[config.mk]
export PLATFORM = asap7
export DESIGN_NAME = uart_tx_arbiter
export DESIGN_NICKNAME = d
export VERILOG_FILES = /design/src/rtl/uart_pkg.sv /design/src/rtl/rr_arbiter.sv /design/src/rtl/uart_tx_arbiter.sv
export SDC_FILE = /design/constraint.sdc
export NUM_CORES = 1
export LEC_CHECK = 0
export BUFFER_PORTS_ARGS = -buffer_cell BUFx2_ASAP7_75t_R
export CAP_MARGIN = 20
export CORE_MARGIN = 0.75
export CORE_UTILIZATION = 31
export CORNER = TC
export CTS_BUF_LIST = BUFx4_ASAP7_75t_R BUFx8_ASAP7_75t_R BUFx16f_ASAP7_75t_R
export DETAILED_ROUTE_END_ITERATION = 6
export HOLD_SLACK_MARGIN = 3.0
export PLACE_DENSITY = 0.65
export SLEW_MARGIN = 20
export SYNTH_ARGS = -nofsm -noshare
export SYNTH_HDL_FRONTEND = slang
export SYNTH_SLANG_ARGS = --single-unit
[constraint.sdc]
# times in ps, capacitances in fF
create_clock -name clk -period 320 [get_ports clk]
set_input_delay 32 -clock clk [delete_from_list [all_inputs] [get_ports clk]]
set_output_delay 32 -clock clk [all_outputs]
set_load 1 [all_outputs]
[src/rtl/uart_pkg.sv]
// Shared types and constants for the UART transmit arbiter.
// UART_ARB_ID_HDR_EN adds the HDR state used to send a requester-ID header byte.
package uart_pkg;

    localparam int BYTE_W = 8;
    localparam logic [3:0] UART_HDR_TAG = 4'hA;

`ifdef UART_ARB_ID_HDR_EN
    typedef enum logic [2:0] {
        IDLE,
        SEND,
        WAIT_BUSY,
        WAIT_DONE,
        HDR
    } arb_state_e;
`else
    typedef enum logic [1:0] {
        IDLE,
        SEND,
        WAIT_BUSY,
        WAIT_DONE
    } arb_state_e;
`endif

endpackage

[src/rtl/rr_arbiter.sv]
// Combinational round-robin pick: first asserted request after last_grant, with wrap-around.
module rr_arbiter #(
    parameter int N = 4,
    parameter int W = $clog2(N)
) (
    input  logic [N-1:0] req,
    input  logic [W-1:0] last_grant,
    output logic [W-1:0] grant,
    output logic         any_req
);

    always_comb begin
        int idx;
        // NOTE: every output gets a default before the scan so no latch is inferred.
        grant   = '0;
        any_req = 1'b0;
        idx     = 0;
        for (int k = 1; k <= N; k++) begin
            idx = int'(last_grant) + k;
            if (idx >= N) idx = idx - N;
            if (!any_req && req[idx]) begin
                grant   = W'(idx);
                any_req = 1'b1;
            end
        end
    end

endmodule

[src/rtl/uart_tx_arbiter.sv]
// Packet-granular round-robin sharing of one single-byte UART transmit engine.
// Define UART_ARB_ID_HDR_EN to prefix every packet with header byte 8'hA0 | grant_id.
module uart_tx_arbiter
    import uart_pkg::*;
#(
    parameter int NUM_REQ = 4,
    parameter int REQ_W   = $clog2(NUM_REQ)
) (
    input  logic                      clk,
    input  logic                      rst_n,
    input  logic [NUM_REQ-1:0]        req_valid,
    input  logic [BYTE_W*NUM_REQ-1:0] req_data,
    input  logic [NUM_REQ-1:0]        req_last,
    output logic [NUM_REQ-1:0]        req_ready,
    output logic                      tx_start,
    output logic [BYTE_W-1:0]         tx_data,
    input  logic                      tx_busy,
    output logic [REQ_W-1:0]          grant_id,
    output logic                      grant_active
);

    arb_state_e       state;
    logic [REQ_W-1:0] last_grant;
    logic [REQ_W-1:0] pick;
    logic             any_req;
    logic             last_q;

    rr_arbiter #(
        .N (NUM_REQ),
        .W (REQ_W)
    ) u_rr (
        .req        (req_valid),
        .last_grant (last_grant),
        .grant      (pick),
        .any_req    (any_req)
    );

    always_comb begin
        req_ready = '0;
        if (state == SEND) req_ready[grant_id] = 1'b1;
    end

    always_ff @(posedge clk or negedge rst_n) begin
        if (!rst_n) begin
            state        <= IDLE;
            tx_start     <= 1'b0;
            tx_data      <= '0;
            grant_id     <= '0;
            grant_active <= 1'b0;
            last_q       <= 1'b0;
            last_grant   <= REQ_W'(NUM_REQ - 1);
        end else begin
            // NOTE: non-blocking default makes tx_start a one-cycle pulse unless a load re-arms it.
            tx_start <= 1'b0;
            case (state)
                IDLE: begin
                    if (any_req) begin
                        grant_id     <= pick;
                        grant_active <= 1'b1;
`ifdef UART_ARB_ID_HDR_EN
                        state        <= HDR;
`else
                        state        <= SEND;
`endif
                    end
                end
`ifdef UART_ARB_ID_HDR_EN
                HDR: begin
                    tx_data  <= {UART_HDR_TAG, 4'h0} | BYTE_W'(grant_id);
                    last_q   <= 1'b0;
                    tx_start <= 1'b1;
                    state    <= WAIT_BUSY;
                end
`endif
                SEND: begin
                    if (req_valid[grant_id]) begin
                        tx_data  <= req_data[int'(grant_id)*BYTE_W +: BYTE_W];
                        last_q   <= req_last[grant_id];
                        tx_start <= 1'b1;
                        state    <= WAIT_BUSY;
                    end
                end
                WAIT_BUSY: begin
                    if (tx_busy) state <= WAIT_DONE;
                end
                WAIT_DONE: begin
                    // The engine's busy is registered, so only its falling edge marks the byte done.
                    if (!tx_busy) begin
                        if (last_q) begin
                            last_grant   <= grant_id;
                            grant_active <= 1'b0;
                            state        <= IDLE;
                        end else begin
                            state <= SEND;
                        end
                    end
                end
                default: state <= IDLE;
            endcase
        end
    end

endmodule

[asap7_excerpts/config.mk]
# Some lines of asap7/config.mk
# A value set with ?= is a default, which the design's own settings replace.
export DONT_USE_CELLS          = *x1p*_ASAP7* *xp*_ASAP7*
export DONT_USE_CELLS          += SDF* ICG*
export PLACE_DENSITY ?= 0.60
export MIN_ROUTING_LAYER       ?= M2
export MIN_CLK_ROUTING_LAYER   ?= M4
export MAX_ROUTING_LAYER       ?= M7
[asap7_excerpts/tech.lef]
# Some lines of asap7/lef/asap7_tech_1x_201209.lef
LAYER M2
  TYPE ROUTING ;
  DIRECTION HORIZONTAL ;
  WIDTH 0.018 ;
  PITCH 0.045 0.036 ;
END M2
LAYER M3
  TYPE ROUTING ;
  DIRECTION VERTICAL ;
  PITCH 0.036 ;
  WIDTH 0.018 ;
END M3
LAYER M4
  TYPE ROUTING ;
  DIRECTION HORIZONTAL ;
  PITCH 0.048 ;
  WIDTH 0.024 ;
END M4
LAYER M5
  TYPE ROUTING ;
  DIRECTION VERTICAL ;
  PITCH 0.048 ;
  WIDTH 0.024 ;
END M5
LAYER M6
  TYPE ROUTING ;
  DIRECTION HORIZONTAL ;
  PITCH 0.064 ;
  WIDTH 0.032 ;
END M6
LAYER M7
  TYPE ROUTING ;
  DIRECTION VERTICAL ;
  PITCH 0.064 ;
  WIDTH 0.032 ;
  TYPE ROUTING ;
  DIRECTION VERTICAL ;
END M7
# Some lines of asap7/lef/asap7sc7p5t_28_R_1x_220121a.lef
SITE asap7sc7p5t
  CLASS CORE ;
  SIZE 0.054 BY 0.270 ;
END asap7sc7p5t
[asap7_excerpts/setRC.tcl]
# Some lines of asap7/setRC.tcl
# Resistance in kohm and capacitance in fF, per um of wire. Final timing uses extracted values instead.
set_layer_rc -layer M2 -resistance 4.62311E-02 -capacitance 1.84542E-01
set_layer_rc -layer M3 -resistance 3.63251E-02 -capacitance 1.53955E-01
set_layer_rc -layer M4 -resistance 2.03083E-02 -capacitance 1.89434E-01
set_layer_rc -layer M5 -resistance 1.93005E-02 -capacitance 1.71593E-01
set_layer_rc -layer M6 -resistance 1.18619E-02 -capacitance 1.76146E-01
set_layer_rc -layer M7 -resistance 1.25311E-02 -capacitance 1.47030E-01
set_wire_rc -signal -resistance 3.23151E-02 -capacitance 1.73323E-01
set_wire_rc -clock -resistance 5.13971E-02 -capacitance 1.44549E-01
[asap7_excerpts/cells.lib]
/* An excerpt, not the whole library; the values are those that the flow read. Cells: for some kinds
   of gate, the type with the most total area after synthesis (run 1). It also covers part of the
   worst setup path after layout (run 1). Some of that path's arcs have their delay table, with only
   the index points near the path's slews and loads. Further tables are examples, with their first
   few index points only. All files have the units and conditions of the first. Other cells,
   attributes and tables are omitted. */
/* asap7/lib/NLDM/asap7sc7p5t_INVBUF_RVT_TT_nldm_220122.lib.gz */
library (asap7sc7p5t_INVBUF_RVT_TT_nldm_211120) {
  delay_model : table_lookup;
  capacitive_load_unit (1,ff);
  leakage_power_unit : "1pW";
  time_unit : "1ps";
  voltage_unit : "1V";
  nom_temperature : 25;
  nom_voltage : 0.7;
  operating_conditions (PVT_0P7V_25C) {
    process : 1;
    temperature : 25;
    voltage : 0.7;
  }
  lu_table_template (delay_template_7x7_x1) {
    variable_1 : input_net_transition;
    variable_2 : total_output_net_capacitance;
  }
  cell (BUFx2_ASAP7_75t_R) {
    area : 0.0729;
    pin (Y) {
      direction : output;
      function : "A";
      timing () {
        related_pin : "A";
        timing_sense : positive_unate;
        timing_type : combinational;
        cell_rise (delay_template_7x7_x1) {
          index_1 ("5, 10, 20");
          index_2 ("1.44, 2.88, 5.76");
          values ( \
            "17.1391, 20.4947, 26.5415", \
            "18.9382, 22.2233, 28.3809", \
            "22.2077, 25.515, 31.5351" \
          );
        }
      }
    }
    pin (A) {
      direction : input;
      capacitance : 0.534279;
      rise_capacitance : 0.534279;
      fall_capacitance : 0.53423;
    }
  }
  cell (BUFx3_ASAP7_75t_R) {
    area : 0.08748;
    pin (Y) {
      direction : output;
      function : "A";
      timing () {
        related_pin : "A";
        timing_sense : positive_unate;
        timing_type : combinational;
        cell_fall (delay_template_7x7_x1) {
          index_1 ("20, 40, 80");
          index_2 ("11.52, 23.04");
          values ( \
            "34.4761, 47.1618", \
            "41.1153, 53.6814", \
            "50.3196, 63.009" \
          );
        }
      }
    }
    pin (A) {
      direction : input;
      capacitance : 0.62959;
      rise_capacitance : 0.62959;
      fall_capacitance : 0.629566;
    }
  }
  cell (INVx1_ASAP7_75t_R) {
    area : 0.04374;
    pin (Y) {
      direction : output;
      function : "!A";
      timing () {
        related_pin : "A";
        timing_sense : negative_unate;
        timing_type : combinational;
        cell_rise (delay_template_7x7_x1) {
          index_1 ("10, 20");
          index_2 ("0.72, 1.44");
          values ( \
            "8.69936, 11.6159", \
            "11.5932, 15.2686" \
          );
        }
      }
    }
    pin (A) {
      direction : input;
      capacitance : 0.619928;
      rise_capacitance : 0.619928;
      fall_capacitance : 0.619647;
    }
  }
}
/* asap7/lib/NLDM/asap7sc7p5t_OA_RVT_TT_nldm_211120.lib.gz */
library (asap7sc7p5t_OA_RVT_TT_nldm_211120) {
  power_lut_template (power_template_7x7_x1) {
    variable_1 : input_transition_time;
    variable_2 : total_output_net_capacitance;
  }
  cell (OA211x2_ASAP7_75t_R) {
    area : 0.11664;
    leakage_power () {
      value : 158.446;
    }
    pin (Y) {
      direction : output;
      function : "(A1 * B * C) + (A2 * B * C)";
      internal_power () {
        related_pin : "C";
        when : "(!A1 * A2 * B)";
        rise_power (power_template_7x7_x1) {
          index_1 ("5, 10, 20");
          index_2 ("1.44, 2.88, 5.76");
          values ( \
            "0.182451, 0.188444, 0.196101", \
            "0.18054, 0.186668, 0.194851", \
            "0.179179, 0.184837, 0.192528" \
          );
        }
      }
    }
    pin (A1) {
      direction : input;
      capacitance : 0.488092;
      rise_capacitance : 0.483123;
      fall_capacitance : 0.488092;
    }
    pin (A2) {
      direction : input;
      capacitance : 0.516908;
      rise_capacitance : 0.516651;
      fall_capacitance : 0.516908;
    }
    pin (B) {
      direction : input;
      capacitance : 0.393812;
      rise_capacitance : 0.393812;
      fall_capacitance : 0.387549;
    }
    pin (C) {
      direction : input;
      capacitance : 0.404454;
      rise_capacitance : 0.404454;
      fall_capacitance : 0.395856;
    }
  }
}
/* asap7/lib/NLDM/asap7sc7p5t_SEQ_RVT_TT_nldm_220123.lib */
library (asap7sc7p5t_SEQ_RVT_TT_nldm_220123) {
  lu_table_template (delay_template_7x7) {
    variable_1 : input_net_transition;
    variable_2 : total_output_net_capacitance;
  }
  power_lut_template (passive_power_template_7x1) {
    variable_1 : input_transition_time;
  }
  cell (DFFASRHQNx1_ASAP7_75t_R) {
    area : 0.37908;
    leakage_power () {
      value : 288.555;
    }
    pin (QN) {
      direction : output;
      function : "IQN";
      timing () {
        related_pin : "CLK";
        timing_sense : non_unate;
        timing_type : rising_edge;
        cell_fall (delay_template_7x7) {
          index_1 ("20, 40");
          index_2 ("1.44, 2.88, 5.76");
          values ( \
            "63.2169, 72.3062, 85.7377", \
            "68.8819, 77.9739, 91.4094" \
          );
        }
      }
    }
    pin (CLK) {
      direction : input;
      capacitance : 0.462899;
      rise_capacitance : 0.462899;
      fall_capacitance : 0.461096;
      internal_power () {
        when : "(!D * !RESETN * !SETN * !QN)";
        rise_power (passive_power_template_7x1) {
          index_1 ("5, 10, 20");
          values ( \
            "0.267014, 0.264108, 0.259228" \
          );
        }
      }
    }
    pin (D) {
      direction : input;
      capacitance : 0.561679;
      rise_capacitance : 0.561679;
      fall_capacitance : 0.558755;
    }
    pin (RESETN) {
      direction : input;
      capacitance : 0.73979;
      rise_capacitance : 0.73979;
      fall_capacitance : 0.737324;
    }
    pin (SETN) {
      direction : input;
      capacitance : 1.07945;
      rise_capacitance : 1.07724;
      fall_capacitance : 1.07945;
    }
    ff (IQN,IQNN) {
      clear : "!SETN";
      clocked_on : "CLK";
      next_state : "!D";
      preset : "!RESETN";
    }
  }
}
/* asap7/lib/NLDM/asap7sc7p5t_SIMPLE_RVT_TT_nldm_211120.lib.gz */
library (asap7sc7p5t_SIMPLE_RVT_TT_nldm_211120) {
  lu_table_template (delay_template_7x7_x1) {
    variable_1 : input_net_transition;
    variable_2 : total_output_net_capacitance;
  }
  cell (NAND2x1_ASAP7_75t_R) {
    area : 0.08748;
    leakage_power () {
      value : 91.2355;
    }
    pin (Y) {
      direction : output;
      function : "(!A) + (!B)";
    }
    pin (A) {
      direction : input;
      capacitance : 0.990183;
      rise_capacitance : 0.990183;
      fall_capacitance : 0.953971;
    }
    pin (B) {
      direction : input;
      capacitance : 0.990331;
      rise_capacitance : 0.988843;
      fall_capacitance : 0.990331;
    }
  }
  cell (OR4x1_ASAP7_75t_R) {
    area : 0.10206;
    pin (Y) {
      direction : output;
      function : "(A) + (B) + (C) + (D)";
      timing () {
        related_pin : "C";
        timing_sense : positive_unate;
        timing_type : combinational;
        cell_fall (delay_template_7x7_x1) {
          index_1 ("40, 80, 160");
          index_2 ("0.72, 1.44");
          values ( \
            "42.902, 46.9748", \
            "48.9047, 53.1594", \
            "57.799, 62.252" \
          );
        }
      }
    }
    pin (A) {
      direction : input;
      capacitance : 0.596175;
      rise_capacitance : 0.596175;
      fall_capacitance : 0.592498;
    }
    pin (B) {
      direction : input;
      capacitance : 0.551855;
      rise_capacitance : 0.541074;
      fall_capacitance : 0.551855;
    }
    pin (C) {
      direction : input;
      capacitance : 0.547777;
      rise_capacitance : 0.537029;
      fall_capacitance : 0.547777;
    }
    pin (D) {
      direction : input;
      capacitance : 0.567232;
      rise_capacitance : 0.554792;
      fall_capacitance : 0.567232;
    }
  }
}
After elaboration in Yosys (flattened, before gate mapping)
Cells that the tools add are included.
{"block": "totals", "elab_cells": 92, "regBits": 17, "input_bits": 43, "out_inout_bits": 16}
{"block": "op_classes", "n_eq_ne": 8, "n_reduce_logical": 14, "shifts": 1, "magnitude_cmp": 10, "bitwise": 1, "n_addsub": 8, "n_mux": 43}
{"cell": ">= comparator 32 x 4 -> 1 bit, second input constant", "count": 4}
{"cell": "< comparator 32 x 4 -> 1 bit, second input constant", "count": 4}
{"cell": "2-to-1 mux 32 bit", "count": 4}
{"cell": "subtractor 32 x 4 -> 32 bit, second input constant", "count": 4}
{"cell": "variable part select 32 x 6 -> 8 bit", "count": 1}
{"cell": "2-to-1 mux 1 bit", "count": 21}
{"cell": "2-to-1 mux 2 bit", "count": 8}
{"cell": "binary-select mux 1 bit (select 2 bit)", "count": 6}
{"cell": "!= test 2 bit, second input constant", "count": 4}
{"cell": "case mux 2 bit (4 select lines)", "count": 1}
{"cell": "AND reduction 4 bit", "count": 2}
{"cell": "adder 2 x 2 -> 3 bit, second input constant", "count": 2}
{"cell": "adder 2 x 3 -> 4 bit, second input constant", "count": 1}
{"cell": "equality test 2 bit, second input constant", "count": 2}
{"cell": "logical AND 1 bit", "count": 4}
{"cell": "2-to-1 mux 4 bit", "count": 1}
{"cell": "AND reduction 2 bit", "count": 2}
{"cell": "adder 2 x 1 -> 3 bit, second input constant", "count": 1}
{"cell": "logical NOT 1 bit", "count": 3}
{"cell": "< comparator 2 x 3 -> 1 bit, second input constant", "count": 1}
{"cell": "AND reduction 3 bit", "count": 1}
{"cell": "demux 1 bit (select 2 bit)", "count": 1}
{"cell": "equality test 2 x 1 -> 1 bit, second input constant", "count": 1}
{"cell": ">= comparator 2 x 1 -> 1 bit, second input constant", "count": 1}
{"cell": "other kinds (5)", "count": 5}

Depth between registers and ports, before layout
Gate-level depths: netlist (run 1).
{"block": "depth", "depth_word": 18, "depth_mapped": 7, "mapped_depth_nobuf": 5}

By module
From an unflattened synthesis (run 1), not the netlist that was laid out.
{"block": "hier_totals", "hier_cells": 164, "hier_area_um2": 18.794}
{"mod": "uart_tx_arbiter", "area_per_inst_um2": 17.496, "n_inst": 1, "cells_each": 148, "seq_area_each_um2": 6.444}
{"mod": "rr_arbiter", "area_per_inst_um2": 1.298, "n_inst": 1, "cells_each": 16, "seq_area_each_um2": 0.000}

Worst setup path before layout (run 1)
Ideal clock, no wire load.
{"block": "synth_timing", "kind": "register to register", "from": "register grant_id[1]", "to": "register last_q", "path_buffers": 1, "t_required_ps": 291.6, "setup_slack_ps": 63.6, "arrival_ps": 228.0, "stages_incl_launch_ff": 7, "path_cell_list": "DFFASRHQNx1 -> INVx1 -> OA211x2 -> OR4x1 -> BUFx6f -> OR3x1 -> OAI21x1"}
{"block": "synth_between", "elab_chain_len": 3, "word_cells_on_any_way": 5}
{"item": "from (decl)", "line_no": "uart_tx_arbiter.sv:18", "source": "output logic [REQ_W-1:0] grant_id,"}
{"item": "from (signal assigned)", "line_no": "uart_tx_arbiter.sv:58", "source": "grant_id <= pick;"}
{"item": "binary-select mux 1 bit (select 2 bit)", "line_no": "uart_tx_arbiter.sv:76", "source": "if (req_valid[grant_id]) begin"}
{"item": "2-to-1 mux 1 bit (implied by the code)", "line_no": "uart_tx_arbiter.sv:76"}
{"item": "AND reduction 2 bit (no source line)"}
{"item": "to (signal assigned)", "line_no": "uart_tx_arbiter.sv:78", "source": "last_q <= req_last[grant_id];"}
{"item": "to (decl)", "line_no": "uart_tx_arbiter.sv:26", "source": "logic last_q;"}
Parallel ways exist; a longest one is shown, timed or not. The select of a mux whose other input is x is not followed.
A chain may end at the register's enable or synchronous reset.

Final worst setup path (run 1)
{"block": "layout_timing", "from": "register grant_id[0]", "to": "output port req_ready[3]"}
{"block": "layout_between", "elab_chain_len": 5, "word_cells_on_any_way": 6}
{"item": "< comparator 2 x 3 -> 1 bit (implied by the code) / >= comparator 2 x 1 -> 1 bit (equally long branches)", "line_no": "uart_tx_arbiter.sv:40", "source": "if (state == SEND) req_ready[grant_id] = 1'b1;"}
{"item": "logical AND 1 bit (implied by the code)", "line_no": "uart_tx_arbiter.sv:40"}
{"item": "2-to-1 mux 1 bit (implied by the code)", "line_no": "uart_tx_arbiter.sv:40"}
{"item": "demux 1 bit (select 2 bit) *", "line_no": "uart_tx_arbiter.sv:40"}
{"item": "2-to-1 mux 4 bit *", "line_no": "uart_tx_arbiter.sv:40"}
{"item": "to (decl)", "line_no": "uart_tx_arbiter.sv:14", "source": "output logic [NUM_REQ-1:0] req_ready,"}
Every way passes the cells marked *; elsewhere a longest branch is shown, timed or not.

The excerpt's cells in the synthesized netlist (run 1)
{"cell_type": "DFFASRHQNx1", "count": 17, "total_area_um2": 6.444}
{"cell_type": "OA211x2", "count": 20, "total_area_um2": 2.333}
{"cell_type": "NAND2x1", "count": 24, "total_area_um2": 2.100}
{"cell_type": "INVx1", "count": 39, "total_area_um2": 1.706}
{"cell_type": "BUFx2", "count": 7, "total_area_um2": 0.510}
{"cell_type": "OR4x1", "count": 2, "total_area_um2": 0.204}
{"cell_type": "other types (17)", "count": 58, "total_area_um2": 5.978}
{"cell_type": "total", "count": 167, "total_area_um2": 19.275}

Slew, load and delay along the final worst setup path (run 1)
Loads are pin plus wire capacitance. Wire resistance can move a delay away from a plain table lookup.
{"block": "layout_launch", "kind": "register to output", "launch_clk_at_ps": 50.6}
{"cell_type": "DFFASRHQNx1", "arc": "CLK -> QN", "edge_in_out": "rise -> fall", "input_wire_delay_ps": 0.0, "in_slew_ps": 20.5, "fanout": 7, "load_cap_fF": 5.62, "cell_delay_ps": 84.8, "out_arrival_ps": 135.5}
{"cell_type": "BUFx3", "arc": "A -> Y", "edge_in_out": "fall -> fall", "input_wire_delay_ps": 0.3, "in_slew_ps": 57.3, "fanout": 24, "load_cap_fF": 19.49, "cell_delay_ps": 50.8, "out_arrival_ps": 186.6}
{"cell_type": "OR4x1", "arc": "C -> Y", "edge_in_out": "fall -> fall", "input_wire_delay_ps": 3.2, "in_slew_ps": 55.0, "fanout": 1, "load_cap_fF": 1.01, "cell_delay_ps": 46.8, "out_arrival_ps": 236.6}
{"cell_type": "INVx1", "arc": "A -> Y", "edge_in_out": "fall -> rise", "input_wire_delay_ps": 0.1, "in_slew_ps": 16.7, "fanout": 1, "load_cap_fF": 0.58, "cell_delay_ps": 9.9, "out_arrival_ps": 246.7}
{"cell_type": "BUFx2", "arc": "A -> Y", "edge_in_out": "rise -> rise", "input_wire_delay_ps": 0.0, "in_slew_ps": 10.4, "fanout": 1, "load_cap_fF": 1.10, "cell_delay_ps": 18.3, "out_arrival_ps": 265.0}
{"block": "layout_capture", "arrival_ps": 265.1, "t_required_ps": 288.0, "setup_slack_ps": 22.9}

==> results of run 1 <==
-- worst max path at each step --
stage	endpoint	slack [ps]	cells after the start
floorplan	last_q$_DFFE_PN0P_	64	6
detailed placement	tx_data[4]$_DFFE_PN0P_	33	5
CTS	req_ready[3]	23	4
finish	req_ready[3]	23	4
global placement	tx_data[4]$_DFFE_PN0P_	38	5
global route	req_ready[3]	16	4
-- per-stage QoR --
step                power, mW  instances   util
floorplan               0.368        183      -
global placement        0.422        293  0.430
detailed placement      0.423        293  0.430
CTS                     0.462        300  0.440
global route            0.481        300  0.440
finish                  0.460        300  0.440
-- final cells by class --
| type | count | area, um^2 | share of cell area |
|---|---|---|---|
| sequential | 17 | 6.44 | 0.247 |
| tap | 56 | 1.63 | 0.0627 |
| tie | 17 | 0.744 | 0.0285 |
| clock buffer | 3 | 0.306 | 0.0118 |
| clock inverter | 1 | 0.0583 | 0.00224 |
| timing repair buffer | 66 | 4.88 | 0.187 |
| inverter | 40 | 1.79 | 0.0688 |
| multi-input combinational | 100 | 10.2 | 0.391 |
-- where the power goes --
part | internal [mW] | switching, mW
combinational | 0.143 | 0.135
sequential | 0.109 | 0.0338
clock | 0.0178 | 0.0213
total | 0.270 | 0.190
-- worst reg2reg max path, stage by stage, from the launching register on --
cell and delay [ps]:
DFFASRHQNx1 84, NAND2x1 14, OA211x2 39, OR4x1 73, OR3x1 48, OAI21x1 10
-- cell families (layout without fill, tap and decap cells) --
logic type	after synthesis	in the layout	share of synthesized area
compound gates	49	49	0.291
buf+inv	49	110	0.135
flops	17	17	0.334
other cells	1	17	0.00227
simple gates	51	51	0.238
-- layout by cell type (no fill, tap or decap) --
cell type,synthesis,routed
AOI211x1,1,1
BUFx2,7,61
OR2x2,2,2
INVx2,0,1
NOR2x1,2,2
AOI22x1,1,1
TIEHIx1,1,17
INVx4,1,1
AO22x1,1,1
DFFASRHQNx1,17,17
AO21x1,5,5
BUFx4,0,3
AND4x1,1,1
NAND2x1,24,24
OA21x2,8,8
AND3x1,4,4
OA211x2,20,20
BUFx3,0,5
OR3x1,11,11
OAI21x1,12,12
NAND3x1,1,1
OR4x1,2,2
AO222x2,1,1
INVx1,39,39
AND2x2,4,4
-- per-layer routing --
layer | wire length, um | part of all wire | vias to the layer above
M4 | 30 | 0.070 | 38
M1 | - | - | 684
M5 | 25 | 0.058 | 0
M3 | 210 | 0.49 | 104
M7 | 0 | 0 | -
M2 | 164 | 0.38 | 848
M6 | 0 | 0 | 0
-- flip-flops by register name, indices dropped and copies added (netlist names) --
| name | count |
|---|---|
| grant_active | 1 |
| state | 2 |
| tx_data | 8 |
| tx_start | 1 |
| grant_id | 2 |
| last_grant | 2 |
| last_q | 1 |
-- cell usage after synthesis --
cell type / count / area, um^2
AND2x2: 4 / 0.350
AOI22x1: 1 / 0.146
NAND3x1: 1 / 0.160
OAI21x1: 12 / 1.40
NOR2x1: 2 / 0.175
NAND2x1: 24 / 2.10
BUFx2: 7 / 0.510
AND4x1: 1 / 0.102
AO222x2: 1 / 0.175
DFFASRHQNx1: 17 / 6.44
OA211x2: 20 / 2.33
AOI211x1: 1 / 0.175
OR3x1: 11 / 0.962
OR4x1: 2 / 0.204
INVx1: 39 / 1.71
TIEHIx1: 1 / 0.0437
OA21x2: 8 / 0.816
INVx4: 1 / 0.0875
BUFx6f: 2 / 0.292
AO22x1: 1 / 0.131
AND3x1: 4 / 0.350
AO21x1: 5 / 0.437
OR2x2: 2 / 0.175
-- timing repair --
item | in CTS | in global routing
hold endpoints to repair | 17 | 0
gates resized for setup | 0 | 0
hold buffers | 3 | 0
==> summary.txt, run 1 <==
Status
  – Outcome: complete, no violations

Die
  – Core region area: 59.2 um^2
  – Die area: 88.1 um^2
  – FP Rows: 28
  – Starting Density: 0.326
  – Die Y-Extent: 9.39 um
  – Die extent in x: 9.39 um
  – I/O pin count: 59

Logic synthesis
  – Synthesis-stage register bit count: 17
  – Post-synthesis sequential area ratio: 0.334
  – Cell area after synthesis: 19.3 um^2
  – Yosys cell types: 23
  – Yosys warns: 1
  – Syn Inst Count: 167
  – Syn_area_per_cell: 0.115 um^2

Timing
  – Setup Skew: 2.44 ps
  – F_max: 3370 MHz
  – Post-layout min period: 297 ps
  – Crit share post-route: 0.928
  – WHS: 14.1 ps
  – Final TNS setup: 0 ps
  – Final hold vios: 0
  – RSZ-0062 raised after global routing: false
  – Worst Max-Slew Pin Slew: 92.6 ps
  – Final Max Tran Viols: 0
  – Setup slack after layout: 22.9 ps
  – Max_slew headroom: 0.711
  – # setup viols final: 0

Place
  – GPL Wtd Cong: 0.526
  – Placed cell area: 25.5 um^2
  – I/O Buffers: 58
  – Pre-CTS WS: 32.6 ps
  – HPWL Detailed: 342 um

Clock tree
  – Postcts setup bufs: 0
  – CTS tree: done
  – Clk root buf: BUFx4
  – CTS Sinks: 17
  – CTS Buf Count: 3
  – Clock-pin slew on the worst setup and hold paths: 21 ps
  – Max Root-Sink Buffers: 2
  – Worst-Skew Late Latency: 51 ps
  – H-Tree Depth: 1

Global route
  – M4 Track Usage GR: 0.0158
  – GR Layer Usage M3: 0.121
  – Number of global-route vias before repair: 1602
  – Gr usage total: 0.0605
  – M2 Use GR: 0.131
  – Top Usage Layer GRT: M2
  – Global-route wire length before repair: 677 um
  – Grt total ovfl: 0
  – Largest net degree at the start of global routing: 25

Job
  – Total of max-cap violations: 0

Final layout
  – Fill count: 355
  – Share of cells above drive strength 1: 0.434
  – Area grow syn2layout: 35.2%
  – # diodes: 0
  – Nets: 288
  – Post-route design area: 26.1 um^2

Min path
  – Worst hold path endpoint: state[0]$_DFFE_PN0P_
  – Min-delay src: tx_busy
  – Hold WC Path Type: primary input to register
  – Hold path cells: 4

Setup path
  – Data arrival time of the worst path: 265 ps
  – Reg2Reg Capture Point: tx_data[3]$_DFFE_PN0P_
  – Crit path largest cell delay: 85 ps
  – Critical Path, Cell by Cell: BUFx3 -> OR4x1 -> INVx1 -> BUFx2
  – Reg-to-reg setup timing slack: 36 ps
  – WS Path Type: register to output port
  – Setup crit end kind: output port
  – Buffers & Inverters on Critical Path: 3
  – CP delay by family, top: flip-flops
  – Element type at the critical path start: register
  – Max FO, Critical Path: 24
  – R2r startpoint: grant_id[0]$_DFFE_PN0P_
  – R2R cell count: 5
  – Worst EP required: 288 ps
  – Slowest-stage cell, CP: DFFASRHQNx1
  – Setup crit start: grant_id[0]$_DFFE_PN0P_

Pwr
  – Static leakage: 17.8 nW
  – Power per Cell Area: 17600 nW/um^2
  – Max rail drop VDD: 3.47 mV

Routing
  – Vias post-DR: 1674
  – DRC Markers: 0
  – Routed wire length: 431 um
  – Vias per inst: 5.58
  – DR WL/cell: 1.44 um
  – Drt pass-1 iters: 3
  – Routed Antenna Nets: 0
  – DRT iter0 DRCs: 35
No activity file was read; power rests on OpenSTA's default activity.
==> inputs of run 2 (changes only) <==
--- a/config.mk
+++ b/config.mk
@@ -5,15 +5,16 @@
 export SDC_FILE = /design/constraint.sdc
 export NUM_CORES = 1
 export LEC_CHECK = 0
-export BUFFER_PORTS_ARGS = -buffer_cell BUFx2_ASAP7_75t_R
 export CAP_MARGIN = 20
 export CORE_MARGIN = 0.75
 export CORE_UTILIZATION = 31
 export CORNER = TC
 export CTS_BUF_LIST = BUFx4_ASAP7_75t_R BUFx8_ASAP7_75t_R BUFx16f_ASAP7_75t_R
+export CTS_CLUSTER_SIZE = 14
 export DETAILED_ROUTE_END_ITERATION = 6
+export DONT_BUFFER_PORTS = 1
 export HOLD_SLACK_MARGIN = 3.0
-export PLACE_DENSITY = 0.65
+export PLACE_DENSITY = 0.56
 export SLEW_MARGIN = 20
 export SYNTH_ARGS = -nofsm -noshare
 export SYNTH_HDL_FRONTEND = slang
==> summary.txt, run 2 (same netlist as run 1, synthesis figures left out) <==
Timing
  – Final TNS setup: 0 ps (unchanged)
  – Post-layout min period: 281 ps (-15.6 ps)
  – Setup Skew: 2.40 ps (-0.0450 ps)
  – F_max: 3550 MHz (+5.6%)
  – Max_slew headroom: 0.700 (-0.0106)
  – RSZ-0062 raised after global routing: false
  – # setup viols final: 0 (unchanged)
  – Final hold vios: 0 (unchanged)
  – WHS: 2.44 ps (-11.7 ps)
  – Crit share post-route: 0.879 (-0.0488)
  – Final Max Tran Viols: 0 (unchanged)
  – Worst Max-Slew Pin Slew: 96.0 ps (+3.39 ps)

Clock tree
  – Postcts setup bufs: 0 (unchanged)
  – CTS tree: done
  – Clock-pin slew on the worst setup and hold paths: 21 ps (about the same)
  – CTS Sinks: 17 (unchanged)
  – Resized cells post-CTS: 0 (unchanged)
  – CTS Hold Buffers Added: 5 (+2)
  – H-Tree Depth: 1 (unchanged)
  – CTS Buf Count: 3 (unchanged)
  – Worst-Skew Late Latency: 51 ps (about the same)
  – Max Root-Sink Buffers: 2 (unchanged)
  – Clk root buf: BUFx4

Pwr
  – Power per Cell Area: 19300 nW/um^2 (+9.4%)
  – Design Power: 423 uW (-8.1%)
  – Static leakage: 13.6 nW (-23%)
  – Max rail drop VDD: 2.94 mV (-15%)

Place
  – GPL Wtd Cong: 0.507 (-3.7%)
  – HPWL Detailed: 331 um (-3.4%)
  – I/O Buffers: 0 (-100%)

Setup path
  – Reg-to-reg setup timing slack: 39 ps (+3 ps)
  – R2R cell count: 5 (unchanged)
  – Setup crit end kind: register
  – Data arrival time of the worst path: 315 ps (+50 ps)
  – Reg2Reg Capture Point: tx_data[3]$_DFFE_PN0P_
  – WS Path Type: register to register
  – Element type at the critical path start: register
  – R2r startpoint: grant_id[1]$_DFFE_PN0P_
  – Worst EP required: 353 ps (+65 ps)
  – Max FO, Critical Path: 10 (-58%)

Routing
  – Routed wire length: 416 um (-3.5%)
  – Routed Antenna Nets: 0 (unchanged)
  – DRC Markers: 0 (unchanged)
  – DR WL/cell: 1.71 um (+19%)
  – Vias per inst: 6.03 (+8.1%)
  – Vias post-DR: 1466 (-12%)
  – Drt pass-1 iters: 3 (unchanged)
  – DRT iter0 DRCs: 32 (-8.6%)

Die
  – Die Y-Extent: 9.39 um (unchanged)
  – Core region area: 59.2 um^2 (unchanged)
  – FP Rows: 28 (unchanged)
  – Starting Density: 0.326 (unchanged)
  – Die extent in x: 9.39 um (unchanged)
  – Die area: 88.1 um^2 (unchanged)
  – I/O pin count: 59 (unchanged)

Job
  – Total of max-cap violations: 0 (unchanged)

Final layout
  – Commonest non-fill, non-tap cell in the layout: INVx1
  – Area grow syn2layout: 13.5%
  – Top reg by flops: tx_data
  – # diodes: 0 (unchanged)
  – Share of cells above drive strength 1: 0.262 (-0.172)
  – Max reg flops: 8 (unchanged)
  – Most frequent cells in the layout: 39 x INVx1, 24 x NAND2x1, 20 x OA211x2
  – Nets: 231 (-20%)

Min path
  – Hold WC Path Type: primary input to async pin

Global route
  – Grt total ovfl: 0 (unchanged)
  – Number of global-route vias before repair: 1401 (-13%)
  – Global-route wire length before repair: 646 um (-4.6%)
  – Largest net degree at the start of global routing: 33 (+32%)
  – Gr usage total: 0.0590 (-0.00148)

Status
  – Outcome: complete, no violations
## run 2: cell count changes in the layout (fill, tap and decap cells not counted)
cell   delta
BUFx2    -56
BUFx3     -1
## run 2: worst max-delay path: stages (launching register included)
cell,delay [ps]
DFFASRHQNx1,76
INVx1,18
OA211x2,43
OR4x1,70
OR3x1,45
OAI21x1,9
## run 2: cell type report
class,instances,area (um^2)
well taps,56,1.63
clock buffers,3,0.306
tie cells,17,0.744
inverters,40,1.79
flip-flops and latches,17,6.44
repair buffers,9,0.714
multi-input cells,100,10.2
clock inverters,1,0.0583
fillers,334,37.3
## run 2: power breakdown
group          leakage, nW  internal [mW]  switching, mW
clock                0.409         0.0178         0.0212
sequential            3.00          0.109         0.0387
combinational         10.2          0.115          0.121
total                 13.6          0.242          0.181
## run 2: how the worst max path moves through the flow
| stage | end | startpoint | cells after the start |
|---|---|---|---|
| final | tx_data[3]$_DFFE_PN0P_ | grant_id[1]$_DFFE_PN0P_ | 5 |
| after floorplan | last_q$_DFFE_PN0P_ | grant_id[1]$_DFFE_PN0P_ | 6 |
| after CTS | tx_data[5]$_DFFE_PN0P_ | grant_id[1]$_DFFE_PN0P_ | 5 |
| after global placement | tx_data[1]$_DFFE_PN0P_ | grant_id[1]$_DFFE_PN0P_ | 5 |
| after global routing | tx_data[4]$_DFFE_PN0P_ | grant_id[1]$_DFFE_PN0P_ | 5 |
| after detailed placement | tx_data[4]$_DFFE_PN0P_ | grant_id[1]$_DFFE_PN0P_ | 5 |
## run 2: through the flow
| stage | cells | setup slack, ps | utilization | cell area (um^2) |
|---|---|---|---|---|
| 3_5_place_dp | 234 | 31.6 | 0.357 | 21.2 |
| 5_1_grt | 243 | 24.8 | 0.370 | 21.9 |
| 6_report | 243 | 38.6 | 0.370 | 21.9 |
| 4_1_cts | 243 | 36.3 | 0.370 | 21.9 |
| 3_3_place_gp | 234 | 34.4 | 0.357 | 21.2 |
| 2_1_floorplan | 183 | 63.6 | - | 20.0 |
## run 2: metal layers
layer	global-route usage	vias up	routed length [um]
M7	0	-	0
M6	0	0	0
M5	0.0298	0	29
M4	0.0121	37	29
M3	0.114	95	189
M2	0.132	764	167
M1	-	570	-
==> inputs of run 3 (changes only) <==
--- a/config.mk
+++ b/config.mk
@@ -5,11 +5,13 @@
 export SDC_FILE = /design/constraint.sdc
 export NUM_CORES = 1
 export LEC_CHECK = 0
+export ABC_CLOCK_PERIOD_IN_PS = 270
 export CAP_MARGIN = 20
 export CORE_MARGIN = 0.75
 export CORE_UTILIZATION = 31
 export CORNER = TC
 export CTS_BUF_LIST = BUFx4_ASAP7_75t_R BUFx8_ASAP7_75t_R BUFx16f_ASAP7_75t_R
+export CTS_CLUSTER_DIAMETER = 25
 export CTS_CLUSTER_SIZE = 14
 export DETAILED_ROUTE_END_ITERATION = 6
 export DONT_BUFFER_PORTS = 1
==> constraint.sdc (replaced) <==
# times in ps, capacitances in fF
create_clock -name clk -period 270 [get_ports clk]
set_input_delay 27 -clock clk [delete_from_list [all_inputs] [get_ports clk]]
set_output_delay 27 -clock clk [all_outputs]
set_load 1 [all_outputs]
==> summary.txt, run 3 (same netlist as run 1, synthesis figures left out) <==
Status
  – Outcome: complete, no violations

Routing
  – Routed wire length: 434 um (+4.3%)
  – Routed Antenna Nets: 0 (unchanged)
  – Vias post-DR: 1533 (+4.6%)
  – DRT iter0 DRCs: 34 (+6.3%)
  – DR WL/cell: 1.71 um (-0.19%)
  – DRC Markers: 0 (unchanged)
  – Vias per inst: 6.04 (about the same)
  – Drt pass-1 iters: 4 (+1)

Setup path
  – Reg2Reg Capture Point: last_q$_DFFE_PN0P_
  – R2R cell count: 5 (unchanged)
  – Setup crit end kind: register
  – R2r startpoint: grant_id[0]$_DFFE_PN0P_
  – Worst EP required: 303 ps (-50 ps)
  – WS Path Type: register to register
  – Data arrival time of the worst path: 291 ps (-24 ps)
  – Reg-to-reg setup timing slack: 12 ps (-26 ps)
  – Element type at the critical path start: register
  – Max FO, Critical Path: 7 (-3)

Place
  – Pre-CTS WS: -7.88 ps (-39.4 ps)
  – I/O Buffers: 0 (unchanged)
  – HPWL Detailed: 333 um (+0.73%)
  – GPL Wtd Cong: 0.514 (+1.4%)

Die
  – FP Rows: 28 (unchanged)
  – Die Y-Extent: 9.39 um (unchanged)
  – Core region area: 59.2 um^2 (unchanged)
  – I/O pin count: 59 (unchanged)
  – Die extent in x: 9.39 um (unchanged)
  – Starting Density: 0.326 (unchanged)
  – Die area: 88.1 um^2 (unchanged)

Timing
  – Worst Max-Slew Pin Slew: 69.0 ps (-27.0 ps)
  – F_max: 3880 MHz (+9.2%)
  – Setup slack after layout: 12.3 ps (-26.2 ps)
  – RSZ-0062 raised after global routing: false
  – Final TNS setup: 0 ps (unchanged)
  – Max_slew headroom: 0.784 (+0.0842)
  – # setup viols final: 0 (unchanged)
  – Post-layout min period: 258 ps (-23.8 ps)
  – Crit share post-route: 0.954 (+0.0748)
  – Final Max Tran Viols: 0 (unchanged)
  – Final hold vios: 0 (unchanged)
  – Setup Skew: 2.12 ps (-0.275 ps)

Pwr
  – Power per Cell Area: 23200 nW/um^2 (+20%)
  – Max rail drop VDD: 4.41 mV (+50%)
  – Static leakage: 14.7 nW (+8.0%)

Clock tree
  – Clock-pin slew on the worst setup and hold paths: 21 ps (about the same)
  – H-Tree Depth: 1 (unchanged)
  – Clk root buf: BUFx4
  – CTS Buf Count: 3 (unchanged)
  – Max Root-Sink Buffers: 2 (unchanged)
  – CTS tree: done
  – Worst-Skew Late Latency: 51 ps (about the same)
  – CTS Sinks: 17 (unchanged)

Final layout
  – Max reg flops: 8 (unchanged)
  – Most frequent cells in the layout: 39 x INVx1, 24 x NAND2x1, 20 x OA211x2
  – # diodes: 0 (unchanged)
  – Share of cells above drive strength 1: 0.303 (+0.0410)
  – Nets: 242 (+4.8%)
  – Commonest non-fill, non-tap cell in the layout: INVx1
  – Top reg by flops: tx_data
  – Fill count: 320 (-4.2%)
  – Area grow syn2layout: 18.4%

Job
  – Total of max-cap violations: 0 (unchanged)

Global route
  – Number of global-route vias before repair: 1494 (+6.6%)
  – Grt total ovfl: 0 (unchanged)
  – Global-route wire length before repair: 660 um (+2.2%)
  – Largest net degree at the start of global routing: 23 (-30%)
  – Gr usage total: 0.0605 (+0.00149)

Min path
  – Hold WC Path Type: primary input to register
  – Hold path cells: 2
  – Worst hold path endpoint: state[1]$_DFFE_PN0P_
  – Min-delay src: tx_busy
-- run 3: cell type report --
type                            count  area [um^2]  area share
Clock inverter                      1       0.0583     0.00256
Multi-Input combinational cell    101         10.3       0.452
Clock buffer                        3        0.306      0.0134
Inverter                           40         1.79      0.0786
Tap cell                           56         1.63      0.0716
Timing Repair Buffer               19         1.53      0.0671
Sequential cell                    17         6.44       0.282
Tie cell                           17        0.744      0.0326
-- run 3: repair_timing --
action / 4_1_cts / 5_1_grt
pin swaps: 0 / 1
hold buffers: 9 / 0
endpoints found under the hold margin: 19 / 0
gates cloned: 0 / 1
setup endpoints to repair: 10 / 10
gates resized for setup: 1 / 0
setup buffers: 0 / 1
-- run 3: how the worst max path moves through the flow --
stage	start	end	slack (ps)	depth (start not counted)
6_report	grant_id[0]$_DFFE_PN0P_	last_q$_DFFE_PN0P_	12	5
5_1_grt	grant_id[0]$_DFFE_PN0P_	tx_data[1]$_DFFE_PN0P_	4	5
2_1_floorplan	grant_id[1]$_DFFE_PN0P_	last_q$_DFFE_PN0P_	14	6
3_5_place_dp	grant_id[0]$_DFFE_PN0P_	tx_data[4]$_DFFE_PN0P_	-8	5
3_3_place_gp	grant_id[0]$_DFFE_PN0P_	tx_data[4]$_DFFE_PN0P_	-2	5
4_1_cts	grant_id[0]$_DFFE_PN0P_	tx_data[4]$_DFFE_PN0P_	5	5
-- run 3: layer usage --
metal  wire length (um)  global-route usage  vias up
M1                    -                   -      595
M2                  170               0.133      795
M3                  200               0.114      102
M4                   32              0.0168       41
M5                   31              0.0332        0
M6                    0                   0        0
M7                    0                   0        -
-- run 3: critical path, cell delays in order (launching register included) --
cell         delay, ps
DFFASRHQNx1         82
NAND2x1             14
OA211x2             42
OR4x2               57
OR3x1               35
OAI21x1              9
-- run 3: metrics by stage --
stage               cell area (um^2)  total power, mW  std cells   util  hold WS, ps
finish                          22.8            0.530        254  0.385         4.81
global route                    22.8            0.552        254  0.385         3.69
CTS                             22.6            0.524        252  0.382         4.44
detailed placement              21.6            0.471        239  0.365         3.73
global placement                21.6            0.469        239  0.365         3.64
floorplan                       20.0            0.436        183      -        0.332
-- run 3: where the power goes --
part | internal, mW | total, mW | switching (mW)
clock | 0.0211 | 0.0461 | 0.0250
sequential | 0.129 | 0.166 | 0.0365
combinational | 0.156 | 0.318 | 0.162
total | 0.307 | 0.530 | 0.223
